[config.mk]
export PLATFORM = ihp-sg13g2
export DESIGN_NAME = mips_alu
export DESIGN_NICKNAME = d
export VERILOG_FILES = /design/src/rtl/mips_alu.sv
export SDC_FILE = /design/constraint.sdc
export NUM_CORES = 1
export LEC_CHECK = 0
export ABC_AREA = 0
export BUFFER_PORTS_ARGS = -buffer_cell sg13g2_buf_4
export CAP_MARGIN = 20
export CORE_MARGIN = 30
export CORE_UTILIZATION = 50
export DETAILED_ROUTE_END_ITERATION = 10
export HOLD_SLACK_MARGIN = 0.08
export PLACE_DENSITY_LB_ADDON = 0.2
export SYNTH_ARGS = -nofsm -noshare
export SYNTH_HDL_FRONTEND = slang
export SYNTH_SLANG_ARGS = --single-unit
[constraint.sdc]
create_clock -name clk -period 2.6 [get_ports clk]
set_clock_uncertainty 0.05 [all_clocks]
set_input_delay 0.26 -clock clk [delete_from_list [all_inputs] [get_ports clk]]
set_output_delay 0.26 -clock clk [all_outputs]
set_load 0.02 [all_outputs]
[src/rtl/mips_alu.sv]
// rtl/mips_alu.sv - registered 32-bit MIPS-subset execute-stage ALU
module mips_alu (
  input  logic        clk,
  input  logic        rst_n,
  input  logic [31:0] instruction,
  input  logic [31:0] reg_A,
  input  logic [31:0] reg_B,
  output logic [31:0] result,
  output logic [2:0]  flags
);

  logic [5:0]  op;
  logic [5:0]  funct;
  logic [4:0]  rs;
  logic [4:0]  rt;
  logic [4:0]  shamt;
  logic [31:0] rega;
  logic [31:0] regb;
  logic [31:0] simm;
  logic [31:0] zimm;
  logic [31:0] nregb;
  logic [31:0] sum;
  logic [31:0] diff;
  logic [31:0] isum;
  logic        lt_s;
  logic        lt_u;
  logic        lti_s;
  logic        lti_u;
  logic [31:0] nxt_result;
  logic [2:0]  nxt_flags;

  assign op    = instruction[31:26];
  assign funct = instruction[5:0];
  assign rs    = instruction[25:21];
  assign rt    = instruction[20:16];
  assign shamt = instruction[10:6];

  // Register fields only steer between the two read ports; zero picks port A.
  assign rega = (rs == 5'd0) ? reg_A : reg_B;
  assign regb = (rt == 5'd0) ? reg_A : reg_B;

  assign simm  = {{16{instruction[15]}}, instruction[15:0]};
  assign zimm  = {16'd0, instruction[15:0]};
  assign nregb = ~regb + 32'd1;
  assign sum   = rega + regb;
  assign diff  = rega - regb;
  assign isum  = rega + simm;

  assign lt_s  = $signed(rega) < $signed(regb);
  assign lt_u  = rega < regb;
  assign lti_s = $signed(rega) < $signed(simm);
  assign lti_u = rega < simm;

  // Subtraction overflow is judged as the addition of rega and -regb.
  function automatic logic add_ovf(input logic [31:0] a, input logic [31:0] b,
                                   input logic [31:0] s);
    return (a[31] == b[31]) && (s[31] != a[31]);
  endfunction

  always_comb begin
    nxt_result = 32'd0;
    nxt_flags  = 3'b000;
    if (op == 6'b000000) begin
      case (funct)
        6'b100000: begin
          nxt_result   = sum;
          nxt_flags[0] = add_ovf(rega, regb, sum);
        end
        6'b100001: nxt_result = sum;
        6'b100010: begin
          nxt_result   = diff;
          nxt_flags[0] = add_ovf(rega, nregb, diff);
        end
        6'b100011: nxt_result = diff;
        6'b100100: nxt_result = rega & regb;
        6'b100101: nxt_result = rega | regb;
        6'b100110: nxt_result = rega ^ regb;
        6'b100111: nxt_result = ~(rega | regb);
        6'b101010: begin
          nxt_result   = {31'd0, lt_s};
          nxt_flags[1] = lt_s;
        end
        6'b101011: begin
          nxt_result   = {31'd0, lt_u};
          nxt_flags[1] = lt_u;
        end
        6'b000000: nxt_result = regb << shamt;
        6'b000010: nxt_result = regb >> shamt;
        6'b000011: nxt_result = $signed(regb) >>> shamt;
        6'b000100: nxt_result = regb << rega[4:0];
        6'b000110: nxt_result = regb >> rega[4:0];
        6'b000111: nxt_result = $signed(regb) >>> rega[4:0];
        default:   nxt_result = 32'd0;
      endcase
    end else begin
      case (op)
        6'b001000: begin
          nxt_result   = isum;
          nxt_flags[0] = add_ovf(rega, simm, isum);
        end
        6'b001001: nxt_result = isum;
        6'b001100: nxt_result = rega & zimm;
        6'b001101: nxt_result = rega | zimm;
        6'b001110: nxt_result = rega ^ zimm;
        6'b001010: begin
          nxt_result   = {31'd0, lti_s};
          nxt_flags[1] = lti_s;
        end
        6'b001011: begin
          nxt_result   = {31'd0, lti_u};
          nxt_flags[1] = lti_u;
        end
        6'b000100, 6'b000101: begin
          nxt_result   = diff;
          nxt_flags[2] = (rega == regb);
        end
        6'b100011, 6'b101011: nxt_result = isum;
        default: nxt_result = 32'd0;
      endcase
    end
  end

  always_ff @(posedge clk) begin
    if (!rst_n) begin
      result <= 32'd0;
      flags  <= 3'b000;
    end else begin
      result <= nxt_result;
      flags  <= nxt_flags;
    end
  end

endmodule

==> qor.json, run 1 <==
{
  "insertedDiodeCount": 0,
  "violations_in_the_final_reports": "setup timing",
  "power_per_cell_area_nw_per_um2": 104,
  "period_minus_slack_ps": 2870,
  "post-layout-total-power_mw": 4.23,
  "drv_fanout": 0,
  "dr_total_vias": 26360,
  "register_area_um2": 1710,
  "power_switching_share": 0.444,
  "post_synth_mux_area_share": 0.159,
  "grt_antenna_before_repair": 0,
  "critical_path.startpoint_type": "input pin",
  "p_comb_frac": 0.712,
  "core_um2": 60400,
  "synth_xor_xnor_area_share": 0.0603,
  "multi_input_area_um2": 24900,
  "cp_max_fo": 4,
  "global_route_wire_length_before_repair_mm": 174,
  "fin_crit_sh": 1.10,
  "syn-instance-count": 2729,
  "avgRoutedWirePerCell_um": 33.5,
  "setup_viol": 28,
  "worstPathArrival_ps": 2880,
  "timing.setup.critical_path_class": "input pin to flip-flop",
  "grt_start_max_net_pins": 9,
  "viasPerCell": 7.11,
  "synthesis.yosys.warnings": 1,
  "portion_of_synthesized_cell_area_occupied_by_the_leading_cell_type": 0.104,
  "dr.first_iter.drc_count": 3639,
  "max_freq_ghz": 0.349,
  "hold_viol": 0,
  "timing.critical_path.to_type": "flip-flop",
  "floorplan.die_area_um2": 93800,
  "port-buffer-count": 132,
  "combinational_family_with_the_most_area_after_synthesis": "compound AO/OA/AOI/OAI gates",
  "final.hold.worst_slack_ps": 331,
  "die_w_um": 306,
  "grt-ovfl-total": 0,
  "fillers": 3251,
  "placement.cell_area_um2": 38100,
  "cap_violations": 0,
  "critPathRequiredTime_ps": 2620,
  "tritoncts_num_sinks": 35,
  "stdcell_area_um2": 40800,
  "switchingPower_mw": 1.88,
  "synth_area_leader_cell": "sg13g2_o21ai_1",
  "peakVddDrop_mv": 2.70,
  "gp_congestion": 0.730,
  "post-place-ws_ps": -504,
  "root_buffer": "sg13g2_buf_8",
  "initial_core_util": 0.502,
  "tightestPinTransition_ps": 647,
  "ys_seq_area_frac": 0.0566,
  "slew_headroom": 0.742,
  "power.share.clock": 0.111,
  "worst_hold_path.num_cells": 4,
  "portion_of_total_power_attributed_to_sequential_cells": 0.177,
  "total_leakage_power_nw": 1500,
  "ys_ff_latch": 35,
  "hp-class": "input pin to flip-flop",
  "result_of_the_run": "complete, but fails checks",
  "io_pins": 133,
  "synth_area_per_cell_um2": 11.1,
  "postRouteWirelength_mm": 124,
  "synth_compound_gate_area_share": 0.305,
  "dieHeight_um": 306,
  "timing.final.max_slew_violations": 0,
  "drtPass1Iterations": 6,
  "yosys.cell_types.count": 41,
  "cellInternalPower_mw": 2.36,
  "track_usage": 0.163,
  "fraction_of_final_layout_cells_sized_beyond_drive_strength_1": 0.174,
  "timing.final.ws_setup_ps": -267,
  "tapcell.inserted": 0,
  "synth_simple_gate_area_share": 0.279,
  "leading_register_cell_type_out_of_synthesis": "sg13g2_dfrbpq_1",
  "ranking_of_synthesized_cells_by_area": "sg13g2_o21ai_1 10%, sg13g2_a21oi_1 8.8%, sg13g2_mux4_1 8.5%, sg13g2_mux2_1 7.4%, sg13g2_nor2_1 6.2%",
  "netlist_area_um2": 30300,
  "drcViolationCount": 0,
  "cts.clk_slew.worst_paths_ps": 30,
  "hpwlAfterDp_mm": 104,
  "max_h_tree_level": 3,
  "area_delta_synth_final_pct": 34.5,
  "postRouteAntennaNets": 0,
  "tritoncts.num_buffers": 9,
  "rsz_0062_raised_after_global_routing": "true",
  "rows": 65,
  "first_global_vias": 23420,
  "tritoncts": "built",
  "clock_path_buffers": 2,
  "nNetsFinal": 3802
}
## layer usage
layer	global-route usage	part of all wire	up-vias	wire (um)
Metal4	0.0387	0.17	169	21500
Metal5	0.00169	0.012	-	1530
Metal2	0.378	0.40	11925	49500
Metal1	-	-	11658	-
Metal3	0.250	0.42	2608	51700
## synth_stat cells, types with 67 or more instances
library cell and instances:
sg13g2_o21ai_1 346, sg13g2_nand3_1 67, sg13g2_xnor2_1 101, sg13g2_nor3_1 89, sg13g2_mux2_1 123, sg13g2_a21oi_1 294
sg13g2_a22oi_1 89, sg13g2_buf_2 106, sg13g2_a221oi_1 95, sg13g2_buf_1 243, sg13g2_and2_1 71, sg13g2_mux4_1 68
sg13g2_nor2_1 258, sg13g2_a21o_1 72, sg13g2_nand2_1 256
## cells by family after synthesis
family                    after synthesis
AOI/OAI and AO/OA                     908
xor gates and xnor gates              126
buffers and inverters                 478
DFF                                    35
muxes                                 191
other                                   1
and+or+nand+nor                       990
## registers in the layout, indices dropped and copies added, names as in the netlist
signal  count
flags       3
result     32
## final timing paths
kind	startpoint	slack, ps	endpoint
setup / recovery	instruction[22]	-270	result[31]
hold / removal	instruction[30]	330	flags[0]
## power groups by stage
stage | clock (mW) | combinational [mW] | sequential, mW
global placement | 0 | 2.63 | 0.757
detailed placement | 0 | 2.69 | 0.757
global route | 0.498 | 3.17 | 0.750
floorplan | 0 | 1.60 | 0.764
CTS | 0.475 | 2.75 | 0.750
finish | 0.471 | 3.01 | 0.750
## stage by stage
stage / std cells / setup TNS (ps) / utilization
5_1_grt: 3707 / -6210 / 0.675
6_report: 3707 / -4260 / 0.675
2_1_floorplan: 2763 / 0 / -
3_3_place_gp: 3568 / -7760 / 0.632
3_5_place_dp: 3569 / -10430 / 0.632
4_1_cts: 3631 / -373 / 0.648
## cell type report
| type | count | area share |
|---|---|---|
| multi-input cells | 2215 | 0.611 |
| repair buffers | 1350 | 0.327 |
| flip-flops and latches | 35 | 0.0421 |
| inverters | 58 | 0.00792 |
| tie cells | 35 | 0.00623 |
| clock buffers | 9 | 0.00521 |
| clock inverters | 5 | 0.000668 |
## critical path, cell delays in order
cell	delay [ps]
sg13g2_buf_16	60
sg13g2_nor3_2	170
sg13g2_nand2_2	80
sg13g2_buf_2	110
sg13g2_nor2_2	110
sg13g2_o21ai_1	150
sg13g2_and2_1	120
sg13g2_a221oi_1	230
sg13g2_buf_2	160
sg13g2_o21ai_1	110
sg13g2_o21ai_1	110
sg13g2_buf_2	130
sg13g2_and4_1	180
sg13g2_o21ai_1	100
sg13g2_a22oi_1	110
sg13g2_buf_1	100
sg13g2_xnor2_1	100
sg13g2_a221oi_1	230
sg13g2_nand4_1	160
sg13g2_and2_1	110
## cell usage in the layout, fill, tap and decap left out, types with 7 or more instances in the layout
cell,netlist,final
sg13g2_buf_1,243,885
sg13g2_o21ai_1,346,346
sg13g2_a21oi_1,294,252
sg13g2_nand2_1,256,242
sg13g2_nor2_1,258,234
sg13g2_buf_2,106,184
sg13g2_buf_4,54,177
sg13g2_mux2_1,123,114
sg13g2_buf_8,16,103
sg13g2_xnor2_1,101,101
sg13g2_a221oi_1,95,95
sg13g2_a22oi_1,89,89
sg13g2_nor3_1,89,75
sg13g2_mux4_1,68,68
sg13g2_nand3_1,67,67
sg13g2_and2_1,71,64
sg13g2_nand2b_1,62,61
sg13g2_a21o_1,72,61
sg13g2_inv_1,55,59
sg13g2_a21oi_2,11,53
sg13g2_or2_1,38,37
sg13g2_dfrbpq_1,35,35
sg13g2_tiehi,1,35
sg13g2_nor2_2,8,32
sg13g2_nand4_1,28,28
sg13g2_nor4_1,30,27
sg13g2_xor2_1,25,25
sg13g2_nor2b_1,26,25
sg13g2_nor3_2,6,20
sg13g2_nand2_2,6,20
sg13g2_a21o_2,1,12
sg13g2_or3_1,11,11
sg13g2_or4_1,10,10
sg13g2_buf_16,1,10
sg13g2_mux2_2,0,9
sg13g2_and3_1,8,8
sg13g2_nor4_2,4,7
sg13g2_and2_2,0,7
## what timing repair did
item / CTS / global route
endpoints found under the setup margin: 31 / 33
resized for setup: 82 / 181
hold buffers: 0 / 0
pin swaps: 63 / 154
setup buffers: 48 / 95
No activity file was read; power rests on OpenSTA's default activity.
==> run 2: changes to the inputs <==
--- a/config.mk
+++ b/config.mk
@@ -8,11 +8,11 @@
 export ABC_AREA = 0
 export BUFFER_PORTS_ARGS = -buffer_cell sg13g2_buf_4
 export CAP_MARGIN = 20
-export CORE_MARGIN = 30
 export CORE_UTILIZATION = 50
 export DETAILED_ROUTE_END_ITERATION = 10
 export HOLD_SLACK_MARGIN = 0.08
 export PLACE_DENSITY_LB_ADDON = 0.2
+export SKIP_CTS_REPAIR_TIMING = 1
 export SYNTH_ARGS = -nofsm -noshare
 export SYNTH_HDL_FRONTEND = slang
 export SYNTH_SLANG_ARGS = --single-unit
==> run 2 against run 1 <==
  * The flow still finishes with violations (setup timing)
  * Flip-flop and latch count stayed put
  * Largest cell class unchanged
  * Via count is 3.7% lower
  * Wire length is 5.5% lower
  * Die area is 16% lower
  * Maximum frequency is 1.6% higher
  * First-iteration DRC count is 23% lower
  * Cell area is 2.6% lower
  * Highest routed layer unchanged
  * Utilization is 0.71 points lower
  * Non-clock buffer count is 59 lower
  * Sequential share of layout area is 0.11 points higher
  * Power is 3.4% lower
  * Clock-buffer cell count stayed put
==> qor.json, run 2 (synthesized netlist as in run 1, its figures left out) <==
{
  "violations_in_the_final_reports": "setup timing",
  "dr.first_iter.drc_count": 2820,
  "fin_crit_sh": 1.09,
  "portion_of_total_power_attributed_to_sequential_cells": 0.183,
  "postRouteAntennaNets": 0,
  "post-place-ws_ps": -447,
  "drtPass1Iterations": 5,
  "track_usage": 0.185,
  "die_w_um": 281,
  "switchingPower_mw": 1.80,
  "biggest_registers_after_layout": "result x32, flags x3",
  "drcViolationCount": 0,
  "insertedDiodeCount": 0,
  "worstPathArrival_ps": 2820,
  "root_buffer": "sg13g2_buf_8",
  "result_of_the_run": "complete, but fails checks",
  "cp_max_fo": 5,
  "dr_total_vias": 25396,
  "rsz_0062_raised_after_global_routing": "true",
  "grt_antenna_before_repair": 0,
  "stdcell_area_um2": 39700,
  "port-buffer-count": 132,
  "global_route_wire_length_before_repair_mm": 169,
  "cellInternalPower_mw": 2.29,
  "grt_start_max_net_pins": 9,
  "origin_of_the_worst_setup_path": "instruction[23]",
  "timing.setup.critical_path_class": "input pin to flip-flop",
  "largest_register_ff_count": 32,
  "initial_core_util": 0.510,
  "area_delta_synth_final_pct": 31.0,
  "tightestPinTransition_ps": 509,
  "hp-class": "input pin to flip-flop",
  "nNetsFinal": 3743,
  "floorplan.die_area_um2": 79100,
  "fin_setup_tns_ps": -3050,
  "tritoncts_num_sinks": 35,
  "tritoncts.num_buffers": 9,
  "final_util": 0.668,
  "layout.cells.most_common_list": "864 x sg13g2_buf_1, 346 x sg13g2_o21ai_1, 268 x sg13g2_a21oi_1, 251 x sg13g2_nand2_1, 249 x sg13g2_nor2_1",
  "core_um2": 59500,
  "peakVddDrop_mv": 4.70,
  "timing.critical_path.to_type": "flip-flop",
  "rows": 64,
  "clock_path_buffers": 2,
  "critPathRequiredTime_ps": 2600,
  "power.share.clock": 0.112,
  "timing.final.ws_setup_ps": -223,
  "viasPerCell": 6.96,
  "drv_fanout": 0,
  "slew_headroom": 0.797,
  "crit_path_end": "result[9]",
  "critical_path.startpoint_type": "input pin",
  "timing.final.max_slew_violations": 0,
  "post-layout-total-power_mw": 4.09,
  "io_pins": 133,
  "postRouteWirelength_mm": 117,
  "cts.clk_slew.worst_paths_ps": 30,
  "mostFrequentLayoutCell": "sg13g2_buf_1",
  "dieHeight_um": 281,
  "gp_congestion": 0.704,
  "max_freq_ghz": 0.354,
  "power_switching_share": 0.440,
  "cap_violations": 0,
  "total_leakage_power_nw": 1490,
  "max_h_tree_level": 3,
  "period_minus_slack_ps": 2820,
  "max_flop_register": "result",
  "hpwlAfterDp_mm": 101,
  "placement.cell_area_um2": 38200,
  "p_comb_frac": 0.705,
  "first_global_vias": 23068,
  "tritoncts": "built",
  "setup_viol": 27,
  "power_per_cell_area_nw_per_um2": 103,
  "tapcell.inserted": 0,
  "avgRoutedWirePerCell_um": 32.2,
  "fraction_of_final_layout_cells_sized_beyond_drive_strength_1": 0.151,
  "hold_viol": 0,
  "grt-ovfl-total": 0
}
-- run 2: how the worst min path moves through the flow --
stage / startpoint / to / slack, ps / depth (start not counted)
after global placement: rst_n / result[31] / 410 / 2
final: rst_n / result[31] / 220 / 2
after global routing: rst_n / result[31] / 200 / 2
after detailed placement: rst_n / result[31] / 410 / 2
after CTS: rst_n / result[31] / 200 / 2
after floorplan: instruction[29] / flags[0] / 400 / 4
-- run 2: layout make-up --
class                   count  area [um^2]
multi-input cells        2215        24700
fillers                  3253        19700
repair buffers           1291        12500
flip-flops and latches     35         1710
inverters                  58          323
tie cells                  35          254
clock buffers               9          212
clock inverters             5         27.2
-- run 2: through the flow --
stage | hold WS [ps] | instances
finish | 219 | 3648
global route | 201 | 3648
CTS | 200 | 3569
detailed placement | 408 | 3555
global placement | 406 | 3555
floorplan | 401 | 2763
-- run 2: worst max-delay path, cell delays in order --
cell             delay (ps)
sg13g2_buf_8             60
sg13g2_buf_1             70
sg13g2_nor2_2           130
sg13g2_nand2_2          130
sg13g2_buf_8            110
sg13g2_a21o_2           170
sg13g2_mux2_2           200
sg13g2_buf_8            100
sg13g2_buf_1             60
sg13g2_o21ai_1          100
sg13g2_o21ai_1          100
sg13g2_mux2_1           160
sg13g2_mux2_1           140
sg13g2_nor2_2            60
sg13g2_a21oi_2           50
sg13g2_a221oi_1         360
sg13g2_buf_2            170
sg13g2_o21ai_1           90
sg13g2_a221oi_1         200
sg13g2_a21oi_2          100
-- run 2: metal layers --
| layer | wire length, um | up-vias | global-route usage |
|---|---|---|---|
| Metal1 | - | 11543 | - |
| Metal2 | 45900 | 11440 | 0.422 |
| Metal3 | 49900 | 2294 | 0.285 |
| Metal4 | 20000 | 119 | 0.0436 |
| Metal5 | 1660 | - | 0.00547 |
-- run 2: power groups by stage --
stage / clock network [mW] / logic [mW] / registers, mW
after global placement: 0 / 2.62 / 0.756
after global routing: 0.490 / 3.05 / 0.750
after detailed placement: 0 / 2.68 / 0.756
after CTS: 0.468 / 2.69 / 0.749
after floorplan: 0 / 1.60 / 0.764
final: 0.459 / 2.88 / 0.749
==> run 3: changes to the inputs <==
--- a/config.mk
+++ b/config.mk
@@ -6,7 +6,7 @@
 export NUM_CORES = 1
 export LEC_CHECK = 0
 export ABC_AREA = 0
-export BUFFER_PORTS_ARGS = -buffer_cell sg13g2_buf_4
+export BUFFER_PORTS_ARGS = -buffer_cell sg13g2_buf_2
 export CAP_MARGIN = 20
 export CORE_UTILIZATION = 50
 export DETAILED_ROUTE_END_ITERATION = 10
==> run 3 against run 2 <==
  * Clock power grew 3%
  * Via count grew 1.6%
  * Sequential power is essentially flat
  * Critical path depth is the same
  * Power grew 0.31%
  * Sequential share of layout area is essentially flat
  * Critical endpoint is now result[26]
  * First-iteration DRC count grew 3.1%
  * The run still ends with setup timing unresolved
  * Die area is the same
  * Combinational power is essentially flat
==> qor.json, run 3 (synthesized netlist as in run 1, its figures left out) <==
{
  "path_common_cell": "sg13g2_buf_8",
  "area_delta_synth_final_pct": 29.8,
  "drcViolationCount": 0,
  "detailroute.wirelength.metal3_mm": 50.5,
  "viasPerCell": 7.00,
  "port-buffer-count": 132,
  "biggest_registers_after_layout": "result x32, flags x3",
  "timing.final.max_slew_violations": 0,
  "floorplan.die_area_um2": 79100,
  "max_flop_register": "result",
  "result_of_the_run": "complete, but fails checks",
  "top_signal_layer_used": "Metal5",
  "tritoncts": "built",
  "power_per_cell_area_nw_per_um2": 104,
  "metal4_wl_mm": 20.0,
  "hp-class": "input pin to flip-flop",
  "dieHeight_um": 281,
  "cap_violations": 0,
  "critical_path.startpoint_type": "input pin",
  "grt-ovfl-total": 0,
  "rows": 64,
  "worst_hold_path.num_cells": 2,
  "hold_viol": 0,
  "fillers": 3356,
  "max_h_tree_level": 3,
  "initial_core_util": 0.510,
  "fin_crit_sh": 1.11,
  "grt_start_max_net_pins": 9,
  "drtPass1Iterations": 7,
  "postRouteAntennaNets": 0,
  "worstPathArrival_ps": 2900,
  "maximum_single_stage_delay_on_the_critical_path_ps": 220,
  "insertedDiodeCount": 0,
  "timing.critical_path.to_type": "flip-flop",
  "stdcell_area_um2": 39300,
  "critPathRequiredTime_ps": 2610,
  "die_w_um": 281,
  "post_route_metal2_wirelength_mm": 47.4,
  "root_buffer": "sg13g2_buf_8",
  "placement.cell_area_um2": 37400,
  "first_global_vias": 23397,
  "clock_path_buffers": 2,
  "postRouteWirelength_mm": 119,
  "core_um2": 59500,
  "path_cells": "buf_16 > nor3_2 > nand2_2 > buf_8 > buf_8 > mux2_1 > a22oi_1 > a22oi_1 > o21ai_1 > nand4_1 > buf_8 > a221oi_1 > buf_2 > nand3_1 > or3_1 > o21ai_1 > xnor2_1 > nand2_1 > a21oi_1 > a21o_1",
  "peakVddDrop_mv": 4.21,
  "layout.cells.most_common_list": "890 x sg13g2_buf_1, 346 x sg13g2_o21ai_1, 306 x sg13g2_buf_2, 262 x sg13g2_a21oi_1",
  "nNetsFinal": 3783,
  "io_pins": 133,
  "period_minus_slack_ps": 2890,
  "fraction_of_final_layout_cells_sized_beyond_drive_strength_1": 0.163,
  "mostFrequentLayoutCell": "sg13g2_buf_1",
  "global_route_wire_length_before_repair_mm": 170,
  "hpwlAfterDp_mm": 102,
  "tritoncts.num_buffers": 9,
  "fin_cells": 3688,
  "tritoncts_num_sinks": 35,
  "rsz_0062_raised_after_global_routing": "true",
  "cts.clk_slew.worst_paths_ps": 30,
  "avgRoutedWirePerCell_um": 32.3,
  "track_usage": 0.186,
  "grt_antenna_before_repair": 0,
  "tapcell.inserted": 0,
  "violations_in_the_final_reports": "setup timing",
  "dr_total_vias": 25799,
  "max_freq_ghz": 0.346,
  "gp_congestion": 0.714,
  "cp_slowest_cell": "sg13g2_nand4_1",
  "drv_fanout": 0,
  "setup_viol": 30,
  "cp_max_fo": 6,
  "total_leakage_power_nw": 1470,
  "largest_register_ff_count": 32,
  "dp.cells": 3591,
  "slew_headroom": 0.796,
  "dr.first_iter.drc_count": 2907,
  "timing.setup.critical_path_class": "input pin to flip-flop",
  "tightestPinTransition_ps": 511,
  "timing.final.ws_setup_ps": -291
}
run 3: cell type report:
type	count	area, um^2	share of cell area
Tie cell	35	254	0.00646
Timing Repair Buffer	1331	12000	0.305
Sequential cell	35	1710	0.0436
Inverter	58	323	0.00821
Clock inverter	5	27.2	0.000692
Clock buffer	9	212	0.00540
Multi-Input combinational cell	2215	24800	0.630
run 3: final timing paths:
kind	from	to	slack, ps
worst max-delay path	instruction[22]	result[26]	-290
worst min-delay path	rst_n	result[2]	320
run 3: metrics by stage:
stage / TNS, ps / setup slack (ps) / power (mW) / utilization / hold WS (ps)
3_3_place_gp: -7310 / -407 / 3.33 / 0.630 / 452
5_1_grt: -7780 / -382 / 4.29 / 0.662 / 296
6_report: -5000 / -291 / 4.10 / 0.662 / 323
4_1_cts: -3470 / -287 / 3.87 / 0.634 / 309
2_1_floorplan: 0 / 45.5 / 2.36 / - / 401
3_5_place_dp: -9970 / -481 / 3.40 / 0.630 / 453
run 3: where the power goes:
group	internal, mW	switching (mW)
clock	0.261	0.211
combinational	1.25	1.63
sequential	0.746	0.00235
run 3: worst max-delay path, delay by kind of cell:
| kind | cells | cell delay [ps] |
|---|---|---|
| buf+inv | 5 | 560 |
| xor+xnor | 1 | 120 |
| compound gates | 7 | 830 |
| simple gates | 6 | 1010 |
| mux | 1 | 130 |
run 3: layer usage:
| layer | up-vias | global-route usage |
|---|---|---|
| Metal1 | 11644 | - |
| Metal2 | 11724 | 0.422 |
| Metal3 | 2333 | 0.287 |
| Metal4 | 98 | 0.0497 |
| Metal5 | - | 0.00358 |
